This design was run with modified .lib files in place of the original ASAP7 PDK's. Gate delays, capacitances and power were changed (see the excerpt below), so these are not the results of the original ASAP7. The PDK's .lef, .gds and wire RC files are unchanged.

`config.mk`:
```
export PLATFORM = asap7
export DESIGN_NAME = bsd_tap_ctrl_flat
export DESIGN_NICKNAME = d
export VERILOG_FILES = /design/src/rtl/bsd_tap_ctrl_pkg.sv /design/src/rtl/bsd_tap_ctrl_if.sv /design/src/rtl/bsd_tap_ctrl_fsm.sv /design/src/rtl/bsd_tap_ctrl.sv /design/src/flat_wrapper.sv
export SDC_FILE = /design/constraint.sdc
export NUM_CORES = 1
export LEC_CHECK = 0
export BUFFER_PORTS_ARGS = -buffer_cell BUFx2_ASAP7_75t_R
export CORE_MARGIN = 1.5
export CORE_UTILIZATION = 25
export CORNER = WC
export DETAILED_ROUTE_END_ITERATION = 16
export GPL_ROUTABILITY_DRIVEN = 1
export PLACE_DENSITY = 0.5
export SLEW_MARGIN = 20
export SYNTH_ARGS = -nofsm -noshare
export SYNTH_HDL_FRONTEND = slang
export SYNTH_HIERARCHICAL = 1
export SYNTH_MINIMUM_KEEP_SIZE = 0
export SYNTH_SLANG_ARGS = --single-unit
export WC_NLDM_LIB_FILES = /design/modified/asap7sc7p5t_AO_RVT_SS_nldm_211120.lib /design/modified/asap7sc7p5t_INVBUF_RVT_SS_nldm_220122.lib /design/modified/asap7sc7p5t_OA_RVT_SS_nldm_211120.lib /design/modified/asap7sc7p5t_SIMPLE_RVT_SS_nldm_211120.lib /design/modified/asap7sc7p5t_SEQ_RVT_SS_nldm_220123.lib
```
`constraint.sdc`:
```
# times in ps, capacitances in fF
create_clock -name capture_clk -period 830 [get_ports capture_clk]
set_clock_uncertainty 15 [all_clocks]
set_input_delay 124.5 -clock capture_clk [delete_from_list [all_inputs] [get_ports capture_clk]]
set_output_delay 124.5 -clock capture_clk [all_outputs]
set_load 0.5 [all_outputs]
```
`src/rtl/bsd_tap_ctrl_pkg.sv`:
```
// Shared types for the boundary-scan TAP controller: state encoding, opcodes,
// IR capture pattern and the 1149.1 next-state function.
package bsd_tap_ctrl_pkg;

    // Standard 1149.1 state encoding, so tap_state reads like any TAP debugger trace.
    typedef enum logic [3:0] {
        EXIT2_DR         = 4'h0,
        EXIT1_DR         = 4'h1,
        SHIFT_DR         = 4'h2,
        PAUSE_DR         = 4'h3,
        SELECT_IR_SCAN   = 4'h4,
        UPDATE_DR        = 4'h5,
        CAPTURE_DR       = 4'h6,
        SELECT_DR_SCAN   = 4'h7,
        EXIT2_IR         = 4'h8,
        EXIT1_IR         = 4'h9,
        SHIFT_IR         = 4'hA,
        PAUSE_IR         = 4'hB,
        RUN_TEST_IDLE    = 4'hC,
        UPDATE_IR        = 4'hD,
        CAPTURE_IR       = 4'hE,
        TEST_LOGIC_RESET = 4'hF
    } tap_state_t;

    localparam int          OP_IDCODE      = 1;
    localparam logic [1:0]  IR_CAPTURE_LSB = 2'b01;

    function automatic tap_state_t next_state(input tap_state_t s, input logic tms);
        tap_state_t n;
        n = TEST_LOGIC_RESET;
        case (s)
            TEST_LOGIC_RESET: n = tms ? TEST_LOGIC_RESET : RUN_TEST_IDLE;
            RUN_TEST_IDLE:    n = tms ? SELECT_DR_SCAN   : RUN_TEST_IDLE;
            SELECT_DR_SCAN:   n = tms ? SELECT_IR_SCAN   : CAPTURE_DR;
            CAPTURE_DR:       n = tms ? EXIT1_DR         : SHIFT_DR;
            SHIFT_DR:         n = tms ? EXIT1_DR         : SHIFT_DR;
            EXIT1_DR:         n = tms ? UPDATE_DR        : PAUSE_DR;
            PAUSE_DR:         n = tms ? EXIT2_DR         : PAUSE_DR;
            EXIT2_DR:         n = tms ? UPDATE_DR        : SHIFT_DR;
            UPDATE_DR:        n = tms ? SELECT_DR_SCAN   : RUN_TEST_IDLE;
            SELECT_IR_SCAN:   n = tms ? TEST_LOGIC_RESET : CAPTURE_IR;
            CAPTURE_IR:       n = tms ? EXIT1_IR         : SHIFT_IR;
            SHIFT_IR:         n = tms ? EXIT1_IR         : SHIFT_IR;
            EXIT1_IR:         n = tms ? UPDATE_IR        : PAUSE_IR;
            PAUSE_IR:         n = tms ? EXIT2_IR         : PAUSE_IR;
            EXIT2_IR:         n = tms ? UPDATE_IR        : SHIFT_IR;
            UPDATE_IR:        n = tms ? SELECT_DR_SCAN   : RUN_TEST_IDLE;
            default:          n = TEST_LOGIC_RESET;
        endcase
        return n;
    endfunction

endpackage

```
`src/rtl/bsd_tap_ctrl_if.sv`:
```
// Serial scan pins plus the strobes/selects shared with the attached UTDRs.
interface bsd_tap_ctrl_if #(
    parameter int NUM_UTDR = 4
);
    logic                tms;
    logic                tdi;
    logic                tdo;
    logic                tdo_en;
    logic                bsd_capture_en;
    logic                bsd_shift_en;
    logic                bsd_update_en;
    logic [NUM_UTDR-1:0] utdr_tdo;
    logic [NUM_UTDR-1:0] inst_enable;

    modport master (
        output tms, tdi, utdr_tdo,
        input  tdo, tdo_en, bsd_capture_en, bsd_shift_en, bsd_update_en, inst_enable
    );

    modport slave (
        input  tms, tdi, utdr_tdo,
        output tdo, tdo_en, bsd_capture_en, bsd_shift_en, bsd_update_en, inst_enable
    );
endinterface

```
`src/rtl/bsd_tap_ctrl_fsm.sv`:
```
// 16-state TAP FSM with one-hot style decode strobes for the IR/DR datapaths.
module bsd_tap_ctrl_fsm
    import bsd_tap_ctrl_pkg::*;
(
    input  logic       capture_clk,
    input  logic       bsd_reset,
    input  logic       tms,
    output tap_state_t state,
    output logic       is_tlr,
    output logic       going_tlr,
    output logic       is_capture_dr,
    output logic       is_shift_dr,
    output logic       is_update_dr,
    output logic       is_capture_ir,
    output logic       is_shift_ir,
    output logic       is_update_ir
);

    tap_state_t state_nxt;

    always_ff @(posedge capture_clk or negedge bsd_reset) begin
        if (!bsd_reset) state <= TEST_LOGIC_RESET;
        else            state <= state_nxt;
    end

    always_comb begin
        state_nxt = next_state(state, tms);
    end

    always_comb begin
        is_tlr        = (state == TEST_LOGIC_RESET);
        going_tlr     = (state_nxt == TEST_LOGIC_RESET);
        is_capture_dr = (state == CAPTURE_DR);
        is_shift_dr   = (state == SHIFT_DR);
        is_update_dr  = (state == UPDATE_DR);
        is_capture_ir = (state == CAPTURE_IR);
        is_shift_ir   = (state == SHIFT_IR);
        is_update_ir  = (state == UPDATE_IR);
    end

endmodule

```
`src/rtl/bsd_tap_ctrl.sv`:
```
// TAP controller top: IR, BYPASS and IDCODE registers, instruction decode,
// UTDR strobes and the tdo mux.
module bsd_tap_ctrl
    import bsd_tap_ctrl_pkg::*;
#(
    parameter int                  IR_WIDTH   = 4,
    parameter int                  NUM_UTDR   = 4,
    parameter logic [IR_WIDTH-1:0] UTDR_BASE  = 4'h8,
    parameter logic [31:0]         IDCODE_VAL = 32'h0000_0001
) (
    input  logic                capture_clk,
    input  logic                bsd_reset,
    bsd_tap_ctrl_if.slave       tap,
    output logic [IR_WIDTH-1:0] ir_value,
    output logic [3:0]          tap_state
);

    localparam logic [IR_WIDTH-1:0] IR_IDCODE  = IR_WIDTH'(OP_IDCODE);
    localparam logic [IR_WIDTH-1:0] IR_CAPTURE = IR_WIDTH'(IR_CAPTURE_LSB);

    tap_state_t          state;
    logic                is_tlr, going_tlr;
    logic                is_capture_dr, is_shift_dr, is_update_dr;
    logic                is_capture_ir, is_shift_ir, is_update_ir;

    logic [IR_WIDTH-1:0] ir, ir_shift;
    logic                bypass;
    logic [31:0]         idcode_sr;
    logic [NUM_UTDR-1:0] inst_en;
    logic                utdr_sel, idcode_sel;

    bsd_tap_ctrl_fsm u_fsm (
        .capture_clk   (capture_clk),
        .bsd_reset     (bsd_reset),
        .tms           (tap.tms),
        .state         (state),
        .is_tlr        (is_tlr),
        .going_tlr     (going_tlr),
        .is_capture_dr (is_capture_dr),
        .is_shift_dr   (is_shift_dr),
        .is_update_dr  (is_update_dr),
        .is_capture_ir (is_capture_ir),
        .is_shift_ir   (is_shift_ir),
        .is_update_ir  (is_update_ir)
    );

    // IR is also forced on the edge entering TLR, so it reads IDCODE for every cycle spent in TLR.
    always_ff @(posedge capture_clk or negedge bsd_reset) begin
        if (!bsd_reset) begin
            ir        <= IR_IDCODE;
            ir_shift  <= '0;
            bypass    <= 1'b0;
            idcode_sr <= IDCODE_VAL;
        end else begin
            if (is_tlr || going_tlr) ir <= IR_IDCODE;
            else if (is_update_ir)   ir <= ir_shift;

            if (is_capture_ir)    ir_shift <= IR_CAPTURE;
            else if (is_shift_ir) ir_shift <= {tap.tdi, ir_shift[IR_WIDTH-1:1]};

            if (is_capture_dr) begin
                bypass    <= 1'b0;
                idcode_sr <= IDCODE_VAL;
            end else if (is_shift_dr) begin
                bypass    <= tap.tdi;
                idcode_sr <= {tap.tdi, idcode_sr[31:1]};
            end
        end
    end

    // Unlisted opcodes (including all-ones) fall through to BYPASS.
    always_comb begin
        inst_en = '0;
        for (int k = 0; k < NUM_UTDR; k++)
            inst_en[k] = (ir == IR_WIDTH'(int'(UTDR_BASE) + k));
        utdr_sel   = |inst_en;
        idcode_sel = (ir == IR_IDCODE);
    end

    always_comb begin
        tap.inst_enable    = inst_en;
        tap.bsd_capture_en = utdr_sel & (is_capture_dr | is_shift_dr);
        tap.bsd_shift_en   = utdr_sel & is_shift_dr;
        tap.bsd_update_en  = utdr_sel & is_update_dr;
        tap.tdo_en         = is_shift_dr | is_shift_ir;

        tap.tdo = 1'b0;
        if (is_shift_ir)
            tap.tdo = ir_shift[0];
        else if (is_shift_dr) begin
            if (utdr_sel)        tap.tdo = |(inst_en & tap.utdr_tdo);
            else if (idcode_sel) tap.tdo = idcode_sr[0];
            else                 tap.tdo = bypass;
        end
    end

    assign ir_value  = ir;
    assign tap_state = state;

endmodule

```
`src/flat_wrapper.sv`:
```
// flat-port wrapper written by rule: the top's interface ports become plain ports
module bsd_tap_ctrl_flat import bsd_tap_ctrl_pkg::*;
#(
    parameter int                  IR_WIDTH   = 4,
    parameter int                  NUM_UTDR   = 4,
    parameter logic [IR_WIDTH-1:0] UTDR_BASE  = 4'h8,
    parameter logic [31:0]         IDCODE_VAL = 32'h0000_0001
)
  (capture_clk, bsd_reset, ir_value, tap_state, tap_tms, tap_tdi, tap_utdr_tdo, tap_tdo, tap_tdo_en, tap_bsd_capture_en, tap_bsd_shift_en, tap_bsd_update_en, tap_inst_enable);
  bsd_tap_ctrl_if #(.NUM_UTDR(NUM_UTDR)) tap_i ();
  input  logic capture_clk;
  input  logic bsd_reset;
  output logic [IR_WIDTH-1:0] ir_value;
  output logic [3:0] tap_state;
  input wire logic [$bits(tap_i.tms)-1:0] tap_tms;
  input wire logic [$bits(tap_i.tdi)-1:0] tap_tdi;
  input wire logic [$bits(tap_i.utdr_tdo)-1:0] tap_utdr_tdo;
  output wire logic [$bits(tap_i.tdo)-1:0] tap_tdo;
  output wire logic [$bits(tap_i.tdo_en)-1:0] tap_tdo_en;
  output wire logic [$bits(tap_i.bsd_capture_en)-1:0] tap_bsd_capture_en;
  output wire logic [$bits(tap_i.bsd_shift_en)-1:0] tap_bsd_shift_en;
  output wire logic [$bits(tap_i.bsd_update_en)-1:0] tap_bsd_update_en;
  output wire logic [$bits(tap_i.inst_enable)-1:0] tap_inst_enable;
  assign tap_i.tms = tap_tms;
  assign tap_i.tdi = tap_tdi;
  assign tap_i.utdr_tdo = tap_utdr_tdo;
  assign tap_tdo = tap_i.tdo;
  assign tap_tdo_en = tap_i.tdo_en;
  assign tap_bsd_capture_en = tap_i.bsd_capture_en;
  assign tap_bsd_shift_en = tap_i.bsd_shift_en;
  assign tap_bsd_update_en = tap_i.bsd_update_en;
  assign tap_inst_enable = tap_i.inst_enable;
  bsd_tap_ctrl #(.IR_WIDTH(IR_WIDTH), .NUM_UTDR(NUM_UTDR), .UTDR_BASE(UTDR_BASE), .IDCODE_VAL(IDCODE_VAL)) u_core (.capture_clk(capture_clk), .bsd_reset(bsd_reset), .tap(tap_i), .ir_value(ir_value), .tap_state(tap_state));
endmodule
```
`asap7_excerpts/config.mk`:
```
# Some lines of asap7/config.mk
# The design's config.mk overrides what is set with ?=.
export DONT_USE_CELLS          = *x1p*_ASAP7* *xp*_ASAP7*
export DONT_USE_CELLS          += SDF* ICG*
export PLACE_DENSITY ?= 0.60
export MIN_ROUTING_LAYER       ?= M2
export MIN_CLK_ROUTING_LAYER   ?= M4
export MAX_ROUTING_LAYER       ?= M7
```
`asap7_excerpts/tech.lef`:
```
# Some lines of asap7/lef/asap7_tech_1x_201209.lef
LAYER M1
  TYPE ROUTING ;
  DIRECTION VERTICAL ;
  PITCH 0.036 ;
  WIDTH 0.018 ;
END M1
LAYER M2
  TYPE ROUTING ;
  DIRECTION HORIZONTAL ;
  WIDTH 0.018 ;
  PITCH 0.045 0.036 ;
END M2
LAYER M3
  TYPE ROUTING ;
  DIRECTION VERTICAL ;
  PITCH 0.036 ;
  WIDTH 0.018 ;
END M3
LAYER M4
  TYPE ROUTING ;
  DIRECTION HORIZONTAL ;
  PITCH 0.048 ;
  WIDTH 0.024 ;
END M4
LAYER M5
  TYPE ROUTING ;
  DIRECTION VERTICAL ;
  PITCH 0.048 ;
  WIDTH 0.024 ;
END M5
LAYER M6
  TYPE ROUTING ;
  DIRECTION HORIZONTAL ;
  PITCH 0.064 ;
  WIDTH 0.032 ;
END M6
LAYER M7
  TYPE ROUTING ;
  DIRECTION VERTICAL ;
  PITCH 0.064 ;
  WIDTH 0.032 ;
  TYPE ROUTING ;
  DIRECTION VERTICAL ;
END M7
# Some lines of asap7/lef/asap7sc7p5t_28_R_1x_220121a.lef
SITE asap7sc7p5t
  CLASS CORE ;
  SIZE 0.054 BY 0.270 ;
END asap7sc7p5t
```
`asap7_excerpts/setRC.tcl`:
```
# Some lines of asap7/setRC.tcl
# kohm/um and fF/um, for estimates until the routed wires are extracted.
set_layer_rc -layer M2 -resistance 4.62311E-02 -capacitance 1.84542E-01
set_layer_rc -layer M3 -resistance 3.63251E-02 -capacitance 1.53955E-01
set_layer_rc -layer M4 -resistance 2.03083E-02 -capacitance 1.89434E-01
set_layer_rc -layer M5 -resistance 1.93005E-02 -capacitance 1.71593E-01
set_layer_rc -layer M6 -resistance 1.18619E-02 -capacitance 1.76146E-01
set_layer_rc -layer M7 -resistance 1.25311E-02 -capacitance 1.47030E-01
set_wire_rc -signal -resistance 3.23151E-02 -capacitance 1.73323E-01
set_wire_rc -clock -resistance 5.13971E-02 -capacitance 1.44549E-01
```
`asap7_excerpts/modified/cells.lib`:
```
/* modified .lib: these are not the original PDK's values */
/* An excerpt, not the whole library; the values are the modified ones that the flow read. It holds,
   for a selection of cell families, the type with the most instances after synthesis (run 1). It
   also covers part of the worst setup path after layout (run 1). Delay tables are given for some
   arcs of that path, cut to the rows and columns near its slews and loads. Where several tables fit
   an arc's edges, the slowest sets its delay; tables that set no delay on this path are left out.
   The other tables are samples, cut to their first index points. Units and nominal conditions, the
   same in each file, are given once. Other cells, attributes and tables are omitted. */
/* /design/modified/asap7sc7p5t_AO_RVT_SS_nldm_211120.lib (modified) */
library (asap7sc7p5t_AO_RVT_SS_nldm_211120) {
  delay_model : table_lookup;
  capacitive_load_unit (1,ff);
  leakage_power_unit : "1pW";
  time_unit : "1ps";
  voltage_unit : "1V";
  nom_voltage : 0.63;
  lu_table_template (delay_template_7x7_x1) {
    variable_1 : input_net_transition;
    variable_2 : total_output_net_capacitance;
  }
  cell (AO21x1_ASAP7_75t_R) {
    area : 0.08748;
    leakage_power () {
      value : 1132.85;
    }
    pin (Y) {
      direction : output;
      function : "(A1 * A2) + (B)";
      max_capacitance : 46.08;
      timing () {
        related_pin : "B";
        timing_sense : positive_unate;
        timing_type : combinational;
        when : "(!A1 * A2)";
        cell_fall (delay_template_7x7_x1) {
          index_1 ("10, 20, 40");
          index_2 ("0.72, 1.44");
          values ( \
            "28.6497, 32.7167", \
            "30.7126, 34.7897", \
            "34.8545, 38.9338" \
          );
        }
      }
    }
    pin (A1) {
      direction : input;
      capacitance : 0.401315;
      rise_capacitance : 0.401315;
      fall_capacitance : 0.395507;
    }
    pin (A2) {
      direction : input;
      capacitance : 0.412037;
      rise_capacitance : 0.411851;
      fall_capacitance : 0.412037;
    }
    pin (B) {
      direction : input;
      capacitance : 0.41273;
      rise_capacitance : 0.409766;
      fall_capacitance : 0.41273;
    }
  }
}
/* /design/modified/asap7sc7p5t_INVBUF_RVT_SS_nldm_220122.lib (modified) */
library (asap7sc7p5t_INVBUF_RVT_SS_nldm_211120) {
  lu_table_template (delay_template_7x7_x1) {
    variable_1 : input_net_transition;
    variable_2 : total_output_net_capacitance;
  }
  cell (BUFx2_ASAP7_75t_R) {
    area : 0.0729;
    leakage_power () {
      value : 1603.02;
    }
    pin (Y) {
      direction : output;
      function : "A";
      max_capacitance : 92.16;
    }
    pin (A) {
      direction : input;
      capacitance : 0.41533;
      rise_capacitance : 0.41533;
      fall_capacitance : 0.415227;
    }
  }
  cell (BUFx3_ASAP7_75t_R) {
    area : 0.08748;
    pin (Y) {
      direction : output;
      function : "A";
      max_capacitance : 92.16;
      timing () {
        related_pin : "A";
        timing_sense : positive_unate;
        timing_type : combinational;
        cell_rise (delay_template_7x7_x1) {
          index_1 ("20, 40, 80");
          index_2 ("1.44, 2.88");
          values ( \
            "45.6004, 51.8735", \
            "56.8656, 63.211", \
            "73.1647, 79.7718" \
          );
        }
      }
    }
    pin (A) {
      direction : input;
      capacitance : 0.48192;
      rise_capacitance : 0.481878;
      fall_capacitance : 0.48192;
    }
  }
  cell (INVx1_ASAP7_75t_R) {
    area : 0.04374;
    leakage_power () {
      value : 601.084;
    }
    pin (Y) {
      direction : output;
      function : "!A";
      max_capacitance : 46.08;
    }
    pin (A) {
      direction : input;
      capacitance : 0.463013;
      rise_capacitance : 0.463013;
      fall_capacitance : 0.46249;
    }
  }
  cell (INVx5_ASAP7_75t_R) {
    area : 0.10206;
    pin (Y) {
      direction : output;
      function : "!A";
      max_capacitance : 184.32;
      timing () {
        related_pin : "A";
        timing_sense : negative_unate;
        timing_type : combinational;
        cell_fall (delay_template_7x7_x1) {
          index_1 ("40, 80, 160");
          index_2 ("2.88, 5.76");
          values ( \
            "15.7782, 20.8547", \
            "21.1722, 28.1342", \
            "28.3713, 38.1414" \
          );
        }
      }
    }
    pin (A) {
      direction : input;
      capacitance : 2.15823;
      rise_capacitance : 2.15823;
      fall_capacitance : 2.15595;
    }
  }
}
/* /design/modified/asap7sc7p5t_OA_RVT_SS_nldm_211120.lib (modified) */
library (asap7sc7p5t_OA_RVT_SS_nldm_211120) {
  lu_table_template (delay_template_7x7_x1) {
    variable_1 : input_net_transition;
    variable_2 : total_output_net_capacitance;
  }
  power_lut_template (power_template_7x7_x1) {
    variable_1 : input_transition_time;
    variable_2 : total_output_net_capacitance;
  }
  cell (OA211x2_ASAP7_75t_R) {
    area : 0.11664;
    leakage_power () {
      value : 2289.61;
    }
    pin (Y) {
      direction : output;
      function : "(A1 * B * C) + (A2 * B * C)";
      max_capacitance : 92.16;
      internal_power () {
        related_pin : "C";
        when : "(!A1 * A2 * B)";
        rise_power (power_template_7x7_x1) {
          index_1 ("5, 10");
          index_2 ("1.44, 2.88, 5.76");
          values ( \
            "0.103827, 0.106548, 0.110416", \
            "0.103339, 0.106068, 0.109972" \
          );
        }
      }
    }
    pin (A1) {
      direction : input;
      capacitance : 0.434417;
      rise_capacitance : 0.432052;
      fall_capacitance : 0.434417;
    }
    pin (A2) {
      direction : input;
      capacitance : 0.462147;
      rise_capacitance : 0.462147;
      fall_capacitance : 0.461715;
    }
    pin (B) {
      direction : input;
      capacitance : 0.350344;
      rise_capacitance : 0.350344;
      fall_capacitance : 0.345538;
    }
    pin (C) {
      direction : input;
      capacitance : 0.36015;
      rise_capacitance : 0.36015;
      fall_capacitance : 0.353538;
    }
  }
  cell (OAI22x1_ASAP7_75t_R) {
    area : 0.1458;
    pin (Y) {
      direction : output;
      function : "(!A1 * !A2) + (!B1 * !B2)";
      max_capacitance : 46.08;
      timing () {
        related_pin : "B1";
        timing_sense : negative_unate;
        timing_type : combinational;
        when : "(A1 * A2 * !B2)";
        cell_rise (delay_template_7x7_x1) {
          index_1 ("20, 40");
          index_2 ("0.72, 1.44");
          values ( \
            "23.9885, 29.172", \
            "28.9619, 34.7213" \
          );
        }
      }
    }
    pin (A1) {
      direction : input;
      capacitance : 0.946918;
      rise_capacitance : 0.939358;
      fall_capacitance : 0.946918;
    }
    pin (A2) {
      direction : input;
      capacitance : 1.0798;
      rise_capacitance : 1.0798;
      fall_capacitance : 1.07787;
    }
    pin (B1) {
      direction : input;
      capacitance : 0.864167;
      rise_capacitance : 0.864167;
      fall_capacitance : 0.861759;
    }
    pin (B2) {
      direction : input;
      capacitance : 0.996931;
      rise_capacitance : 0.996931;
      fall_capacitance : 0.986333;
    }
  }
}
/* /design/modified/asap7sc7p5t_SIMPLE_RVT_SS_nldm_211120.lib (modified) */
library (asap7sc7p5t_SIMPLE_RVT_SS_nldm_211120) {
  lu_table_template (delay_template_7x7_x1) {
    variable_1 : input_net_transition;
    variable_2 : total_output_net_capacitance;
  }
  power_lut_template (power_template_7x7_x1) {
    variable_1 : input_transition_time;
    variable_2 : total_output_net_capacitance;
  }
  cell (AND3x1_ASAP7_75t_R) {
    area : 0.08748;
    leakage_power () {
      value : 919.758;
    }
    pin (Y) {
      direction : output;
      function : "(A * B * C)";
      max_capacitance : 46.08;
    }
    pin (A) {
      direction : input;
      capacitance : 0.444421;
      rise_capacitance : 0.443107;
      fall_capacitance : 0.444421;
    }
    pin (B) {
      direction : input;
      capacitance : 0.414018;
      rise_capacitance : 0.414018;
      fall_capacitance : 0.406607;
    }
    pin (C) {
      direction : input;
      capacitance : 0.413378;
      rise_capacitance : 0.413378;
      fall_capacitance : 0.404535;
    }
  }
  cell (AND3x4_ASAP7_75t_R) {
    area : 0.20412;
    pin (Y) {
      direction : output;
      function : "(A * B * C)";
      max_capacitance : 184.32;
      timing () {
        related_pin : "C";
        timing_sense : positive_unate;
        timing_type : combinational;
        cell_rise (delay_template_7x7_x1) {
          index_1 ("10, 20, 40");
          index_2 ("2.88, 5.76");
          values ( \
            "59.6341, 69.035", \
            "63.1957, 72.5782", \
            "69.2693, 78.5127" \
          );
        }
      }
    }
    pin (A) {
      direction : input;
      capacitance : 0.753017;
      rise_capacitance : 0.75264;
      fall_capacitance : 0.753017;
    }
    pin (B) {
      direction : input;
      capacitance : 0.718988;
      rise_capacitance : 0.718988;
      fall_capacitance : 0.692344;
    }
    pin (C) {
      direction : input;
      capacitance : 0.744796;
      rise_capacitance : 0.744796;
      fall_capacitance : 0.71648;
    }
  }
  cell (NAND2x1_ASAP7_75t_R) {
    area : 0.08748;
    leakage_power () {
      value : 673.134;
    }
    pin (Y) {
      direction : output;
      function : "(!A) + (!B)";
      max_capacitance : 46.08;
      timing () {
        related_pin : "A";
        timing_sense : negative_unate;
        timing_type : combinational;
        cell_rise (delay_template_7x7_x1) {
          index_1 ("5, 10, 20");
          index_2 ("0.72, 1.44");
          values ( \
            "15.2472, 20.0818", \
            "16.9219, 21.7981", \
            "20.5254, 25.372" \
          );
        }
      }
      internal_power () {
        related_pin : "B";
        rise_power (power_template_7x7_x1) {
          index_1 ("5, 10, 20");
          index_2 ("0.72, 1.44, 2.88");
          values ( \
            "0.0944487, 0.097403, 0.099552", \
            "0.0905697, 0.0942688, 0.0968308", \
            "0.0875576, 0.0895529, 0.0932879" \
          );
        }
      }
    }
    pin (A) {
      direction : input;
      capacitance : 0.665927;
      rise_capacitance : 0.665927;
      fall_capacitance : 0.642542;
    }
    pin (B) {
      direction : input;
      capacitance : 0.6656;
      rise_capacitance : 0.665533;
      fall_capacitance : 0.6656;
    }
  }
  cell (NOR2x1_ASAP7_75t_R) {
    area : 0.08748;
    leakage_power () {
      value : 960.296;
    }
    pin (Y) {
      direction : output;
      function : "(!A * !B)";
      max_capacitance : 46.08;
      timing () {
        related_pin : "A";
        timing_sense : negative_unate;
        timing_type : combinational;
        cell_rise (delay_template_7x7_x1) {
          index_1 ("5, 10");
          index_2 ("0.72, 1.44, 2.88");
          values ( \
            "14.363, 19.1526, 28.6273", \
            "16.0441, 20.8692, 30.3828" \
          );
        }
      }
    }
    pin (A) {
      direction : input;
      capacitance : 0.930803;
      rise_capacitance : 0.903961;
      fall_capacitance : 0.930803;
    }
    pin (B) {
      direction : input;
      capacitance : 0.946097;
      rise_capacitance : 0.946097;
      fall_capacitance : 0.944392;
    }
  }
  cell (OR4x1_ASAP7_75t_R) {
    area : 0.10206;
    leakage_power () {
      value : 743.724;
    }
    pin (Y) {
      direction : output;
      function : "(A) + (B) + (C) + (D)";
      max_capacitance : 46.08;
      timing () {
        related_pin : "C";
        timing_sense : positive_unate;
        timing_type : combinational;
        cell_fall (delay_template_7x7_x1) {
          index_1 ("10, 20");
          index_2 ("0.72, 1.44");
          values ( \
            "77.2911, 85.8784", \
            "79.8328, 88.4103" \
          );
        }
      }
    }
    pin (A) {
      direction : input;
      capacitance : 0.387792;
      rise_capacitance : 0.387792;
      fall_capacitance : 0.385819;
    }
    pin (B) {
      direction : input;
      capacitance : 0.356916;
      rise_capacitance : 0.352437;
      fall_capacitance : 0.356916;
    }
    pin (C) {
      direction : input;
      capacitance : 0.354097;
      rise_capacitance : 0.348563;
      fall_capacitance : 0.354097;
    }
    pin (D) {
      direction : input;
      capacitance : 0.367462;
      rise_capacitance : 0.360704;
      fall_capacitance : 0.367462;
    }
  }
  cell (TIEHIx1_ASAP7_75t_R) {
    area : 0.04374;
    leakage_power () {
      value : 0.654542;
    }
    pin (H) {
      direction : output;
      function : "1";
    }
  }
}
/* /design/modified/asap7sc7p5t_SEQ_RVT_SS_nldm_220123.lib (modified) */
library (asap7sc7p5t_SEQ_RVT_SS_nldm_220123) {
  lu_table_template (delay_template_7x7) {
    variable_1 : input_net_transition;
    variable_2 : total_output_net_capacitance;
  }
  power_lut_template (passive_power_template_7x1) {
    variable_1 : input_transition_time;
  }
  cell (DFFASRHQNx1_ASAP7_75t_R) {
    area : 0.37908;
    leakage_power () {
      value : 2482.72;
    }
    pin (QN) {
      direction : output;
      function : "IQN";
      max_capacitance : 46.08;
      timing () {
        related_pin : "CLK";
        timing_sense : non_unate;
        timing_type : rising_edge;
        cell_fall (delay_template_7x7) {
          index_1 ("40, 80");
          index_2 ("2.88, 5.76");
          values ( \
            "172.194, 202.579", \
            "188.552, 218.969" \
          );
        }
      }
    }
    pin (CLK) {
      direction : input;
      capacitance : 0.290768;
      rise_capacitance : 0.290768;
      fall_capacitance : 0.290375;
      internal_power () {
        when : "(!D * !RESETN * !SETN * !QN)";
        rise_power (passive_power_template_7x1) {
          index_1 ("5, 10, 20");
          values ( \
            "0.159201, 0.158022, 0.156155" \
          );
        }
      }
    }
    pin (D) {
      direction : input;
      capacitance : 0.353633;
      rise_capacitance : 0.353633;
      fall_capacitance : 0.349534;
    }
    pin (RESETN) {
      direction : input;
      capacitance : 0.471697;
      rise_capacitance : 0.471697;
      fall_capacitance : 0.469714;
    }
    pin (SETN) {
      direction : input;
      capacitance : 0.687695;
      rise_capacitance : 0.687695;
      fall_capacitance : 0.687353;
    }
    ff (IQN,IQNN) {
      clear : "!SETN";
      clocked_on : "CLK";
      next_state : "!D";
      preset : "!RESETN";
    }
  }
}
```
The following results are with the modified .lib, not the original.
== Word level (Yosys, flattened, before mapping) ==
Cells that the tools add are included.

* Eq/ne operators: 21
* Multiplexer cells: 25
* Bitwise gates (word level): 6
* Reduce and logical (&&, ||, !) cells: 10

{| class="wikitable"
|+ Operators by type and width
! operator !! number
|-
| 32-bit 2-to-1 mux || 2
|-
| 4-bit == test (second input constant) || 13
|-
| 4-bit one-hot mux with 12 select lines || 1
|-
| 4-bit 2-to-1 mux || 5
|-
| 4-bit by 3-bit == test with 1-bit output (second input constant) || 4
|-
| 2-bit 2-to-1 mux || 6
|-
| 3-bit 2-to-1 mux || 4
|-
| 4-bit by 1-bit == test with 1-bit output (second input constant) || 2
|-
| 4-bit by 2-bit == test with 1-bit output (second input constant) || 2
|-
| 4-bit OR reduction || 2
|-
| 1-bit 2-to-1 mux || 7
|-
| 2-bit nonzero test || 3
|-
| 4-bit AND || 1
|-
| 4-bit zero test || 1
|-
| 2-bit OR reduction || 2
|-
| 1-bit AND || 3
|-
| 3-bit OR reduction || 1
|-
| 1-bit OR || 2
|-
| 1-bit logical OR || 1
|}

* Register bits after elaboration: 45
* Input bits: 8
* Output and inout port bits: 17

== Depth between registers and ports, before layout ==
Gate-level depths: netlist (run 1).

* Word-level depth: 6
* Gate-level depth with buffers: 11
* Depth with buffers taken out: 7

== By module ==
Netlist (run 1), hierarchy kept.

{| class="wikitable"
|+ By module, submodules not included
! module !! instances !! cells an instance !! area each (um^2) !! seq. area each (um^2)
|-
| bsd_tap_ctrl || 1 || 227 || 32.630 || 15.163
|-
| bsd_tap_ctrl_fsm || 1 || 51 || 5.890 || 1.516
|}

== Worst setup path after synthesis (run 1) ==
OpenSTA, ideal clock, no wires.

* Kind: reg-to-output
* From: register u_core.u_fsm.state[1]
* To: output port tap_bsd_shift_en
* Arrival time: 575.8 ps
* Slack: 114.7 ps
* Cell stages (with the launch flop): 10
* Buffers on the path: 5
* Cell sequence: DFFASRHQNx1 -> BUFx6f -> INVx6 -> AND2x2 -> AND3x1 -> BUFx3 -> BUFx6f -> BUFx3 -> AND3x1 -> BUFx2

* Cells in the longest elaborated chain, start to end: 2

{| class="wikitable"
|+ Ends and longest elaborated chain
! what !! RTL line !! source
|-
| start: declaration || bsd_tap_ctrl_fsm.sv:8 || <nowiki>output tap_state_t state,</nowiki>
|-
| start signal: assignment || bsd_tap_ctrl_fsm.sv:23 || <nowiki>else state <= state_nxt;</nowiki>
|-
| 4-bit by 2-bit == test with 1-bit output || bsd_tap_ctrl_fsm.sv:34 || <nowiki>is_shift_dr = (state == SHIFT_DR);</nowiki>
|-
| via u_core.is_shift_dr || bsd_tap_ctrl.sv:23 || <nowiki>logic is_capture_dr, is_shift_dr, is_update_dr;</nowiki>
|-
| 1-bit AND || bsd_tap_ctrl.sv:83 || <nowiki>tap.bsd_shift_en = utdr_sel & is_shift_dr;</nowiki>
|-
| end: declaration || flat_wrapper.sv:21 || <nowiki>output wire logic [$bits(tap_i.bsd_shift_en)-1:0] tap_bsd_shift_en;</nowiki>
|}

The timed path passes the listed nets, and every way through them passes these cells.

== Worst setup path in the final report (run 1) ==
* From: register u_core.u_fsm.state[1]
* To: output port tap_tdo

* Cells in the longest elaborated chain, start to end: 3

{| class="wikitable"
|+ Ends and longest elaborated chain
! what !! RTL line !! source
|-
| 4-bit by 2-bit == test with 1-bit output || bsd_tap_ctrl_fsm.sv:34 ||
|-
| via u_core.is_shift_dr || bsd_tap_ctrl.sv:23 ||
|-
| 1-bit 2-to-1 mux || bsd_tap_ctrl.sv:90 || <nowiki>else if (is_shift_dr) begin</nowiki>
|-
| 1-bit 2-to-1 mux || bsd_tap_ctrl.sv:88 || <nowiki>if (is_shift_ir)</nowiki>
|-
| end: declaration || flat_wrapper.sv:18 || <nowiki>output wire logic [$bits(tap_i.tdo)-1:0] tap_tdo;</nowiki>
|}

The timed path passes the listed nets, and every way through them passes these cells.

== The excerpt's cells in the synthesized netlist (run 1) ==
{| class="wikitable"
|+ Cells by type
! library cell !! number !! area (um^2)
|-
| DFFASRHQNx1 || 44 || 16.680
|-
| NAND2x1 || 43 || 3.762
|-
| OA211x2 || 42 || 4.899
|-
| INVx1 || 27 || 1.181
|-
| BUFx2 || 24 || 1.750
|-
| BUFx3 || 23 || 2.012
|-
| AND3x1 || 12 || 1.050
|-
| AO21x1 || 7 || 0.612
|-
| OR4x1 || 3 || 0.306
|-
| NOR2x1 || 2 || 0.175
|-
| TIEHIx1 || 2 || 0.087
|-
| OAI22x1 || 1 || 0.146
|-
| INVx5 || 1 || 0.102
|-
| other types (16) || 47 || 5.759
|-
| total || 278 || 38.520
|}

== Slew, load and delay along the final worst setup path (run 1) ==
Loads are pin plus wire capacitance. Wire resistance can move a delay away from a plain table lookup.

* Kind: reg-to-output
* Clock arrival at the launching flip-flop: 139.8 ps

{| class="wikitable"
|+ Arcs
! library cell !! arc !! transitions !! input wire delay (ps) !! input transition (ps) !! fanout !! load (fF) !! cell delay (ps) !! output arrival (ps)
|-
| DFFASRHQNx1 || CLK->QN || rise->fall || 0.0 || 53.5 || 2 || 3.10 || 180.0 || 319.7
|-
| INVx6 || A->Y || fall->rise || 0.1 || 92.5 || 5 || 2.98 || 24.1 || 344.0
|-
| AND2x4 || A->Y || rise->rise || 0.3 || 29.9 || 3 || 2.14 || 46.2 || 390.4
|-
| AND3x4 || C->Y || rise->rise || 0.1 || 24.1 || 2 || 4.11 || 68.4 || 458.9
|-
| INVx5 || A->Y || rise->fall || 0.2 || 44.3 || 2 || 1.06 || 13.0 || 472.1
|-
| AO21x1 || B->Y || fall->fall || 0.1 || 12.7 || 1 || 0.57 || 28.4 || 500.5
|-
| OR4x1 || C->Y || fall->fall || 0.1 || 13.8 || 1 || 1.19 || 83.8 || 584.4
|-
| OAI22x1 || B1->Y || fall->rise || 0.1 || 38.8 || 1 || 0.57 || 27.5 || 612.0
|-
| BUFx3 || A->Y || rise->rise || 0.0 || 43.7 || 1 || 0.68 || 55.0 || 667.0
|}

* Arrival time: 667.1 ps
* Data required time: 690.5 ps
* Slack: 23.4 ps

The following results are with the modified .lib, not the original.
==> metrics.md, run 1 <==
| Metric | Value |
|---|---|
| Outcome | `completed` |
| CTS max path bufs | `2` |
| FP Rows | `45` |
| Largest net degree at the start of global routing | `35` |
| Compound-gate portion of the synthesized area | `16.1%` |
| RSZ-0062 raised after global routing | `true` |
| Final Net Count | `301` |
| Worst endpoint required time | `691 ps` |
| Final Slew Violations | `0` |
| Max FO, Critical Path | `5` |
| First-pass DRT Iterations | `4` |
| Later-pin clock latency in the skew report | `140 ps` |
| Port Buffer Count | `24` |
| M3 routed WL | `317 µm` |
| Slew margin rel. | `36.5%` |
| Element type at the critical path end | `primary output` |
| Period utilization | `97.2%` |
| CTS buffer count | `5` |
| ANT nets after route | `0` |
| WL per Instance | `1.64 µm` |
| Die width | `15.4 µm` |
| DR vias | `between 2,000 and 2,500` |
| Seq/Total Area, Yosys | `43.3%` |
| Power density cells | `4860 nW/µm²` |
| Critical-path top delay cell | `DFFASRHQNx1` |
| Startpoint types | `flip-flop` |
| Layout cell share with drive strength beyond 1 | `36.4%` |
| XOR/XNOR Fraction of Synth Area | `0%` |
| Number of global-route vias before repair | `roughly 2,100` |
| Overall routed net length | `629 µm` |
| Root buffer cell | `BUFx4` |
| Leakage | `275 nW` |
| Worst slew pin tran | `just over 200 ps` |
| GPL Wtd Cong | `~0.51` |
| WL M2 | `257 µm` |
| VDD IR-drop max | `0.795 mV` |
| Post-route insts no fill | `384` |
| Area Growth Syn to Fin | `3.45%` |
| WS Path Type | `flip-flop to primary output` |
| Most frequent cell after synthesis | `DFFASRHQNx1` |
| Slowest stage delay, CP | `approximately 180 ps` |
| CTS tree | `built` |
| Warnings, synthesis | `34` |
| CP Data Arrival Time | `667 ps` |
| Adder-cell share of the synthesized area | `0%` |
| Residual DRC | `0` |
| Top-level I/O count | `25` |
| Clk slew on worst S/H paths | `around 53 ps` |
| ANT cells | `0` |
| Synth cell count leaders | `44 x DFFASRHQNx1, 43 x NAND2x1, 42 x OA211x2` |
| Height of the chip | `15.4 µm` |
| Fmax | `1240 MHz` |
| Ys flop type | `DFFASRHQNx1` |
| Syn_area_per_cell | `around 0.14 µm²` |
| Mapped cell area | `38.5 µm²` |
| Tot Pwr | `194 µW` |
| Die area | `238 µm²` |
| Htree depth | `2` |
| Number of synthesized register bits | `44` |
| Post-layout min period | `807 ps` |
| Largest family of logic cells by synthesized area | `buffers and inverters` |
| Share of the synthesized area in the top cell type | `a little over two fifths` |
| GRT overflow | `0` |
| Starting Density | `25.6%` |
| First-pass GRT wire length | `between 1000 and 1500 µm` |
| Placed instance count | `371` |
| Critical path, cell by cell | `INVx6 > AND2x4 > AND3x4 > INVx5 > AO21x1 > OR4x1 > OAI22x1 > BUFx3` |
| Pre-CTS setup slack | `142 ps` |
| Synth area leaders | `DFFASRHQNx1 43%, OA211x2 13%, NAND2x1 9.8%` |
| M4 WL | `40 µm` |
| DR iter-0 viols | `45` |
| Bufs and invs on worst path | `3` |
| Hold Crit Class | `primary input to asynchronous set/reset pin` |
| Post-synth top area cell | `DFFASRHQNx1` |
| Hold Violations, Final | `0` |
| Cells after Synth | `approximately 280` |
| Final WS setup | `23.4 ps` |
| Core Area | `150 µm²` |
| Cell family with most CP delay | `simple AND/OR/NAND/NOR gates` |
| Yosys cell types | `29` |
| # Max-Cap Violations | `0` |
| Async set-reset flop share out of synthesis | `100%` |
| Final setup fails | `0` |
| Simple-Gate Fraction of Synth Area | `about 18%` |
| Gr usage total | `3.28%` |
| Filler cells | `704` |
| HPWL after DPL | `434 µm` |
| DR vias/cell | `5.74` |
| Clock sink count | `44` |
[path summary, 6_finish.rpt]
path	cells after the start	slack, ps	to	start
setup / recovery	8	23	tap_tdo	u_core/u_fsm/state[1]$_DFF_PN1_
hold / removal	2	14	u_core/idcode_sr[22]$_DFFE_PN0P_	bsd_reset
setup reg to reg	5	213	u_core/idcode_sr[27]$_DFFE_PN0P_	u_core/u_fsm/state[2]$_DFF_PN1_
hold reg to reg	2	112	u_core/idcode_sr[0]$_DFFE_PN1P_	u_core/idcode_sr[0]$_DFFE_PN1P_
max in group asynchronous	3	595	u_core/idcode_sr[5]$_DFFE_PN0P_	bsd_reset
min in group capture_clk	3	26	u_core/u_fsm/state[1]$_DFF_PN1_	tap_tms
[metal layers]
| layer | GRT usage [%] | up-vias | share of wire [%] |
|---|---|---|---|
| M7 | 0 | - | 0 |
| M6 | 0 | 0 | 0 |
| M5 | 1.04 | 0 | 2.2 |
| M4 | 1.12 | 22 | 6.4 |
| M3 | 6.53 | 80 | 50 |
| M2 | 7.23 | 1262 | 41 |
| M1 | - | 841 | - |
[logic make-up after synthesis]
logic type,count (synthesis)
DFF,44
other,2
and+or+nand+nor,74
AOI/OAI and AO/OA,55
buffers and inverters,103
[where the power goes]
group,switching [mW],internal [mW],leakage (nW),total [mW]
sequential,0.0161,0.0623,64.3,0.0785
combinational,0.0394,0.0496,199,0.0892
clock,0.0124,0.0135,11.6,0.0259
total,0.0678,0.125,275,0.194
[stage by stage]
stage	hold WS, ps	setup TNS (ps)	instance area [µm²]	util, %
floorplan	46.1	0	40.4	-
global placement	114	0	38.3	25.5
detailed placement	112	0	38.3	25.5
CTS	15.2	0	39.7	26.4
global route	10.8	-4.39	39.8	26.5
finish	14.2	0	39.8	26.5
[worst reg2reg max path: cells and delay by family, from the launching register on]
family | cells | stage delay (ps)
buffers and inverters | 3 | 261
flip-flops | 1 | 200
AND/OR/NAND/NOR | 1 | 54
AO/OA/AOI/OAI | 1 | 51
[area by class of cell]
| cell class | instances | area [µm²] | share of cell area (%) |
|---|---|---|---|
| clock inverters | 2 | 0.146 | 0.366 |
| clock buffers | 6 | 0.685 | 1.72 |
| tie cells | 44 | 1.92 | 4.83 |
| well taps | 90 | 2.62 | 6.59 |
| multi-input cells | 129 | 13.1 | 33.0 |
| inverters | 34 | 1.76 | 4.43 |
| flip-flops and latches | 44 | 16.7 | 41.9 |
| repair buffers | 35 | 2.89 | 7.24 |
[registers in the layout, indices dropped and copies added (netlist names)]
signal	flops
u_core/u_fsm/state	4
u_core/ir_shift	4
u_core/bypass	1
u_core/idcode_sr	31
u_core/ir_value	4
[cells in the final DEF (no fill, tap or decap), drive strengths merged]
master	synthesis	final
OR4	4	4
AND2	6	6
OA21	4	4
OR2	2	2
DFFASRHQN	44	44
AND5	1	1
AND3	12	12
OAI22	1	1
BUF	69	41
OA211	42	42
NOR2	2	2
TIEHI	2	44
NAND2	43	43
AND4	1	1
OR3	3	3
AOI22	1	1
AO21	7	7
INV	34	36
[what timing repair did]
item | CTS | global route
setup endpoints to repair | 4 | 1
hold buffers | 2 | 0
resized for setup | 6 | 0
pin swaps | 0 | 2
setup buffers | 1 | 2
endpoints found under the hold margin | 19 | 0
Note: power is estimated with default switching activity, not from simulation.
==> run 2: changes to the inputs <==
--- a/config.mk
+++ b/config.mk
@@ -12,6 +12,7 @@
 export DETAILED_ROUTE_END_ITERATION = 16
 export GPL_ROUTABILITY_DRIVEN = 1
 export PLACE_DENSITY = 0.5
+export SETUP_SLACK_MARGIN = 40.0
 export SLEW_MARGIN = 20
 export SYNTH_ARGS = -nofsm -noshare
 export SYNTH_HDL_FRONTEND = slang
==> constraint.sdc (replaced) <==
# times in ps, capacitances in fF
create_clock -name capture_clk -period 801 [get_ports capture_clk]
set_clock_uncertainty 15 [all_clocks]
set_input_delay 120.15 -clock capture_clk [delete_from_list [all_inputs] [get_ports capture_clk]]
set_output_delay 120.15 -clock capture_clk [all_outputs]
set_load 0.5 [all_outputs]
The following results are with the modified .lib, not the original.
==> metrics.md, run 2 (same netlist as run 1, synthesis figures left out) <==
| Metric | Value |
|---|---|
| Outcome | `completed` |
| WS Path Type | `flip-flop to primary output` |
| Cell family with most CP delay | `simple AND/OR/NAND/NOR gates` |
| Fin area | `40.3 µm² (+1.2%)` |
| Post-layout min period | `798 ps` |
| Largest net degree at the start of global routing | `35 (unchanged)` |
| WL per Instance | `1.63 µm (-0.24%)` |
| CTS max path bufs | `2 (unchanged)` |
| ANT cells | `0 (unchanged)` |
| Residual DRC | `0 (unchanged)` |
| Number of global-route vias before repair | `2,086 (+0.43%)` |
| Net Sw Power | `71.0 µW (+4.7%)` |
| Clock sink count | `44 (unchanged)` |
| Startpoint types | `flip-flop` |
| Period utilization | `99.7%` |
| Height of the chip | `15.4 µm (unchanged)` |
| # Max-Cap Violations | `0 (unchanged)` |
| DR iter-0 viols | `73 (+62%)` |
| Critical-path top delay cell | `DFFASRHQNx1` |
| Area Growth Syn to Fin | `4.69%` |
| CP Data Arrival Time | `663 ps (-4 ps)` |
| Max FO, Critical Path | `3 (-2)` |
| Power density cells | `5080 nW/µm² (+4.5%)` |
| Element type at the critical path end | `primary output` |
| CTS tree | `built` |
| DR vias/cell | `5.90 (+2.7%)` |
| Bufs and invs on worst path | `3 (unchanged)` |
| Sw Ratio | `34.7% (-0.35 points)` |
| Fmax | `1250 MHz` |
| First-pass GRT wire length | `1040 µm (+1.6%)` |
| Hold Crit Class | `primary input to asynchronous set/reset pin` |
| Commonest cells after routing, fill and taps aside | `44 x DFFASRHQNx1, 44 x TIEHIx1, 43 x NAND2x1, 42 x OA211x2, 27 x INVx1` |
| Gr usage total | `3.30% (+0.023 points)` |
| Critical path, cell by cell | `INVx6 > AND2x4 > AND3x4 > INVx5 > AO21x1 > OR4x1 > OAI22x1 > BUFx3` |
| R2r setup slk | `171 ps (-42 ps)` |
| Worst slew pin tran | `207 ps (+3.75 ps)` |
| Leakage | `287 nW (+4.3%)` |
| Top-level I/O count | `25 (unchanged)` |
| HPWL after DPL | `428 µm (-1.3%)` |
| VDD IR-drop max | `0.903 mV (+14%)` |
| Worst r2r src | `u_core/u_fsm/state[2]$_DFF_PN1_` |
| Area taken by multi-input logic gates | `13.1 µm² (unchanged)` |
| Htree depth | `2 (unchanged)` |
| First-pass DRT Iterations | `3 (-1)` |
| Sequential Power Share | `39.2% (-1.3 points)` |
| Starting Density | `25.6% (unchanged)` |
| Clock share of power | `13.0% (-0.4 points)` |
| Hold Violations, Final | `0 (unchanged)` |
| DR vias | `2,288 (+3.8%)` |
| CTS buffer count | `5 (unchanged)` |
| Dpl cell area | `38.3 µm² (unchanged)` |
| Overall routed net length | `634 µm (+0.79%)` |
| Biggest register | `u_core/idcode_sr` |
| Tot Pwr | `205 µW (+5.8%)` |
| Layout cell share with drive strength beyond 1 | `37.2% (+0.85 points)` |
| GPL Wtd Cong | `0.514 (+0.16%)` |
| Reg2reg end | `u_core/idcode_sr[27]$_DFFE_PN0P_` |
| Final Net Count | `305 (+1.3%)` |
| Filler cells | `675 (-4.1%)` |
| Reg area | `16.7 µm² (unchanged)` |
| Cell-internal power | `133 µW (+6.4%)` |
| Clk slew on worst S/H paths | `54 ps (about the same)` |
| Core Area | `150 µm² (unchanged)` |
| Die width | `15.4 µm (unchanged)` |
| Die area | `238 µm² (unchanged)` |
| Max reg flops | `31 (unchanged)` |
| GRT overflow | `0 (unchanged)` |
| Later-pin clock latency in the skew report | `139 ps (about the same)` |
| RSZ-0062 raised after global routing | `true` |
| Port Buffer Count | `24 (unchanged)` |
| Final setup fails | `0 (unchanged)` |
| Worst endpoint required time | `666 ps (-25 ps)` |
| ANT nets after route | `0 (unchanged)` |
| Slew margin rel. | `35.3% (-1.2 points)` |
| Comb pwr share | `47.8% (+1.7 points)` |
| FF-to-FF path depth | `6 (+1)` |
| Slowest stage delay, CP | `181 ps (about the same)` |
| Root buffer cell | `BUFx4` |
| FP Rows | `45 (unchanged)` |
| Final Slew Violations | `0 (unchanged)` |
-- run 2: cell types whose count changed in the layout (fill, tap and decap cells not counted) --
cell / previous run / this run
BUFx3: 10 / 17
BUFx6f: 0 / 1
INVx3: 3 / 2
INVx4: 0 / 1
BUFx2: 24 / 20
-- run 2: layout make-up --
type,count,share of cell area [%]
Sequential cell,44,41.4
Multi-Input combinational cell,129,32.6
Timing Repair Buffer,39,8.32
Tap cell,90,6.51
Tie cell,44,4.77
Inverter,34,4.41
Clock buffer,6,1.70
Clock inverter,2,0.362
-- run 2: layer usage --
layer / up-vias / part of all wire, % / routed length [µm] / GRT usage (%)
M3: 115 / 49 / 313 / 6.41
M6: 0 / 0 / 0 / 0
M2: 1302 / 41 / 261 / 7.52
M1: 849 / - / - / -
M5: 0 / 2.2 / 14 / 0.958
M4: 22 / 6.9 / 44 / 1.15
M7: - / 0 / 0 / 0
-- run 2: repair_timing --
item | in CTS | in global routing
gates resized for setup | 10 | 2
hold buffers | 2 | 0
pin swaps | 4 | 1
setup buffers | 5 | 2
hold endpoints to repair | 21 | 0
endpoints found under the setup margin | 4 | 5
-- run 2: power groups by stage --
stage | combinational, mW | sequential (mW) | clock [mW]
floorplan | 0.139 | 0.0764 | 0
global placement | 0.0878 | 0.0822 | 0
detailed placement | 0.0880 | 0.0822 | 0
CTS | 0.0963 | 0.0802 | 0.0277
global route | 0.105 | 0.0822 | 0.0293
finish | 0.0979 | 0.0803 | 0.0266
-- run 2: through the flow --
| step | worst slack, ps | TNS (ps) | hold slack (ps) | std cells | util, % |
|---|---|---|---|---|---|
| final | 2.50 | 0 | 10.7 | 388 | 26.8 |
| after global routing | -25.4 | -30.3 | 9.95 | 388 | 26.8 |
| after CTS | -3.81 | -3.81 | 11.3 | 386 | 26.7 |
| after detailed placement | 119 | 0 | 112 | 371 | 25.5 |
| after global placement | 121 | 0 | 114 | 371 | 25.5 |
| after floorplan | 90.1 | 0 | 41.7 | 320 | - |
-- run 2: how the worst max path moves through the flow --
stage,cells past startpoint,endpoint,startpoint,slack (ps)
final,8,tap_tdo,u_core/u_fsm/state[1]$_DFF_PN1_,3
after global routing,8,tap_tdo,u_core/u_fsm/state[1]$_DFF_PN1_,-25
after CTS,8,tap_tdo,u_core/u_fsm/state[1]$_DFF_PN1_,-4
after detailed placement,6,tap_bsd_shift_en,u_core/u_fsm/state[1]$_DFF_PN1_,119
after global placement,6,tap_tdo_en,u_core/u_fsm/state[1]$_DFF_PN1_,121
after floorplan,9,tap_bsd_shift_en,u_core/u_fsm/state[1]$_DFF_PN1_,90
==> run 3: changes to the inputs <==
--- a/config.mk
+++ b/config.mk
@@ -11,6 +11,7 @@
 export CORNER = WC
 export DETAILED_ROUTE_END_ITERATION = 16
 export GPL_ROUTABILITY_DRIVEN = 1
+export GPL_TIMING_DRIVEN = 1
 export PLACE_DENSITY = 0.5
 export SETUP_SLACK_MARGIN = 40.0
 export SLEW_MARGIN = 20
==> constraint.sdc (replaced) <==
# times in ps, capacitances in fF
create_clock -name capture_clk -period 801 [get_ports capture_clk]
set_clock_uncertainty 15 [all_clocks]
set_input_delay 0 -clock capture_clk [delete_from_list [all_inputs] [get_ports capture_clk]]
set_output_delay 0 -clock capture_clk [all_outputs]
set_load 0.5 [all_outputs]
The following results are with the modified .lib, not the original.
==> metrics.md, run 3 (same netlist as run 1, synthesis figures left out) <==
| Metric | Value |
|---|---|
| Final hold slack | `3.33 ps (-7.32 ps)` |
| Number of global-route vias before repair | `2,042 (-2.1%)` |
| Worst endpoint required time | `786 ps (+120 ps)` |
| Final Net Count | `315 (+3.3%)` |
| HPWL after DPL | `437 µm (+2.0%)` |
| Period utilization | `90.8% (-8.9 points)` |
| Setup TNS Final | `0 ps (unchanged)` |
| Final Slew Violations | `0 (unchanged)` |
| Root buffer cell | `BUFx4` |
| DR iter-0 viols | `57 (-22%)` |
| Max FO, Critical Path | `17 (+14)` |
| Die width | `15.4 µm (unchanged)` |
| Final setup fails | `0 (unchanged)` |
| Biggest register | `u_core/idcode_sr` |
| Clock sink count | `44 (unchanged)` |
| Residual DRC | `0 (unchanged)` |
| Critical path, cell by cell | `INVx6 > AND2x2 > AND3x4 > INVx5 > AO21x1 > OR4x1 > OAI22x1 > BUFx2` |
| FP Rows | `45 (unchanged)` |
| Overall routed net length | `665 µm (+4.9%)` |
| Critical-path top delay cell | `DFFASRHQNx1` |
| Starting Density | `25.6% (unchanged)` |
| Fmax | `1380 MHz (+9.8%)` |
| DR vias/cell | `5.74 (-2.7%)` |
| Die area | `238 µm² (unchanged)` |
| DR vias | `2,277 (-0.48%)` |
| Htree depth | `2 (unchanged)` |
| WL per Instance | `1.68 µm (+2.5%)` |
| Outcome | `completed` |
| WS Path Type | `flip-flop to primary output` |
| RSZ-0062 raised after global routing | `false` |
| CP Data Arrival Time | `712 ps (+49 ps)` |
| ANT nets after route | `0 (unchanged)` |
| Power density cells | `4860 nW/µm² (-4.2%)` |
| GRT overflow | `0 (unchanged)` |
| Slew margin rel. | `41.2% (+5.9 points)` |
| Gr usage total | `3.34% (+0.043 points)` |
| First-pass DRT Iterations | `4 (+1)` |
| ANT cells | `0 (unchanged)` |
| Hold Crit Class | `primary input to asynchronous set/reset pin` |
| # Max-Cap Violations | `0 (unchanged)` |
| Height of the chip | `15.4 µm (unchanged)` |
| Leakage | `285 nW (-0.83%)` |
| First-pass GRT wire length | `1060 µm (+1.1%)` |
| Layout cell share with drive strength beyond 1 | `39.1% (+1.8 points)` |
| Commonest cells after routing, fill and taps aside | `44 x DFFASRHQNx1, 44 x TIEHIx1, 43 x NAND2x1, 42 x OA211x2, 35 x BUFx2` |
| CTS max path bufs | `2 (unchanged)` |
| Core Area | `150 µm² (unchanged)` |
| Later-pin clock latency in the skew report | `138 ps (about the same)` |
| Startpoint types | `flip-flop` |
| Area Growth Syn to Fin | `5.79%` |
| CTS buffer count | `5 (unchanged)` |
| VDD IR-drop max | `0.873 mV (-3.4%)` |
| CTS tree | `built` |
| GPL Wtd Cong | `0.508 (-1.1%)` |
| Top-level I/O count | `25 (unchanged)` |
| Clk slew on worst S/H paths | `51 ps (-3 ps)` |
| Element type at the critical path end | `primary output` |
| Post-layout min period | `727 ps (-71.5 ps)` |
| Port Buffer Count | `24 (unchanged)` |
| Worst slew pin tran | `188 ps (-18.9 ps)` |
| Max reg flops | `31 (unchanged)` |
| Hold Violations, Final | `0 (unchanged)` |
| Slowest stage delay, CP | `180 ps (about the same)` |
| Largest net degree at the start of global routing | `35 (unchanged)` |
run 3: per-stage QoR:
stage / utilization (%) / instances / total power, mW / setup slack (ps) / instance area [µm²]
floorplan: - / 320 / 0.215 / 155 / 40.4
global placement: 25.3 / 368 / 0.168 / 131 / 38.0
detailed placement: 25.5 / 371 / 0.170 / 137 / 38.4
CTS: 26.6 / 391 / 0.196 / 42.5 / 40.0
global route: 27.1 / 397 / 0.210 / 43.1 / 40.8
finish: 27.1 / 397 / 0.198 / 74.0 / 40.8
run 3: repair_timing:
| action | in CTS | in global routing |
|---|---|---|
| hold buffers | 12 | 0 |
| setup endpoints to repair | 4 | 3 |
| gates cloned | 0 | 1 |
| resized for setup | 3 | 3 |
| setup buffers | 1 | 3 |
| endpoints found under the hold margin | 50 | 0 |
run 3: where the power goes:
part | switching, mW | leakage, nW | internal [mW]
Clock | 0.0123 | 8.52 | 0.0102
Combinational | 0.0425 | 212 | 0.0525
Sequential | 0.0158 | 64.3 | 0.0645
run 3: critical path, delay by kind of cell (launching register included):
family | cells | cell delay, ps
AND/OR/NAND/NOR | 3 | 213
buffers and inverters | 3 | 115
flip-flops | 1 | 180
AO/OA/AOI/OAI | 2 | 64
run 3: cell type report:
cell class	count	area, µm²
well taps	90	2.62
multi-input cells	129	13.1
repair buffers	48	3.98
fillers	694	109
clock inverters	2	0.131
inverters	34	1.76
flip-flops and latches	44	16.7
repair inverters	1	0.0583
tie cells	44	1.92
clock buffers	5	0.510
run 3: per-layer routing:
layer	part of all wire (%)	wire length, µm	track usage [%]	vias up
M5	1.7	11	0.723	0
M2	43	288	7.80	1305
M6	0	0	0	0
M3	49	326	6.46	88
M4	6.0	40	1.27	16
M7	0	0	0	-
M1	-	-	-	868
run 3: path summary, 6_finish.rpt:
| check | startpoint | endpoint | depth (start not counted) | slack, ps |
|---|---|---|---|---|
| max | u_core/u_fsm/state[1]$_DFF_PN1_ | tap_tdo | 8 | 74 |
| min | bsd_reset | u_core/idcode_sr[2]$_DFFE_PN0P_ | 5 | 3 |
| max reg2reg | u_core/u_fsm/state[3]$_DFF_PN1_ | u_core/idcode_sr[7]$_DFFE_PN0P_ | 6 | 201 |
| min reg2reg | u_core/idcode_sr[0]$_DFFE_PN1P_ | u_core/idcode_sr[0]$_DFFE_PN1P_ | 2 | 113 |
| max in group asynchronous | bsd_reset | u_core/idcode_sr[0]$_DFFE_PN1P_ | 6 | 635 |
| min in group capture_clk | tap_tms | u_core/u_fsm/state[0]$_DFF_PN1_ | 5 | 30 |
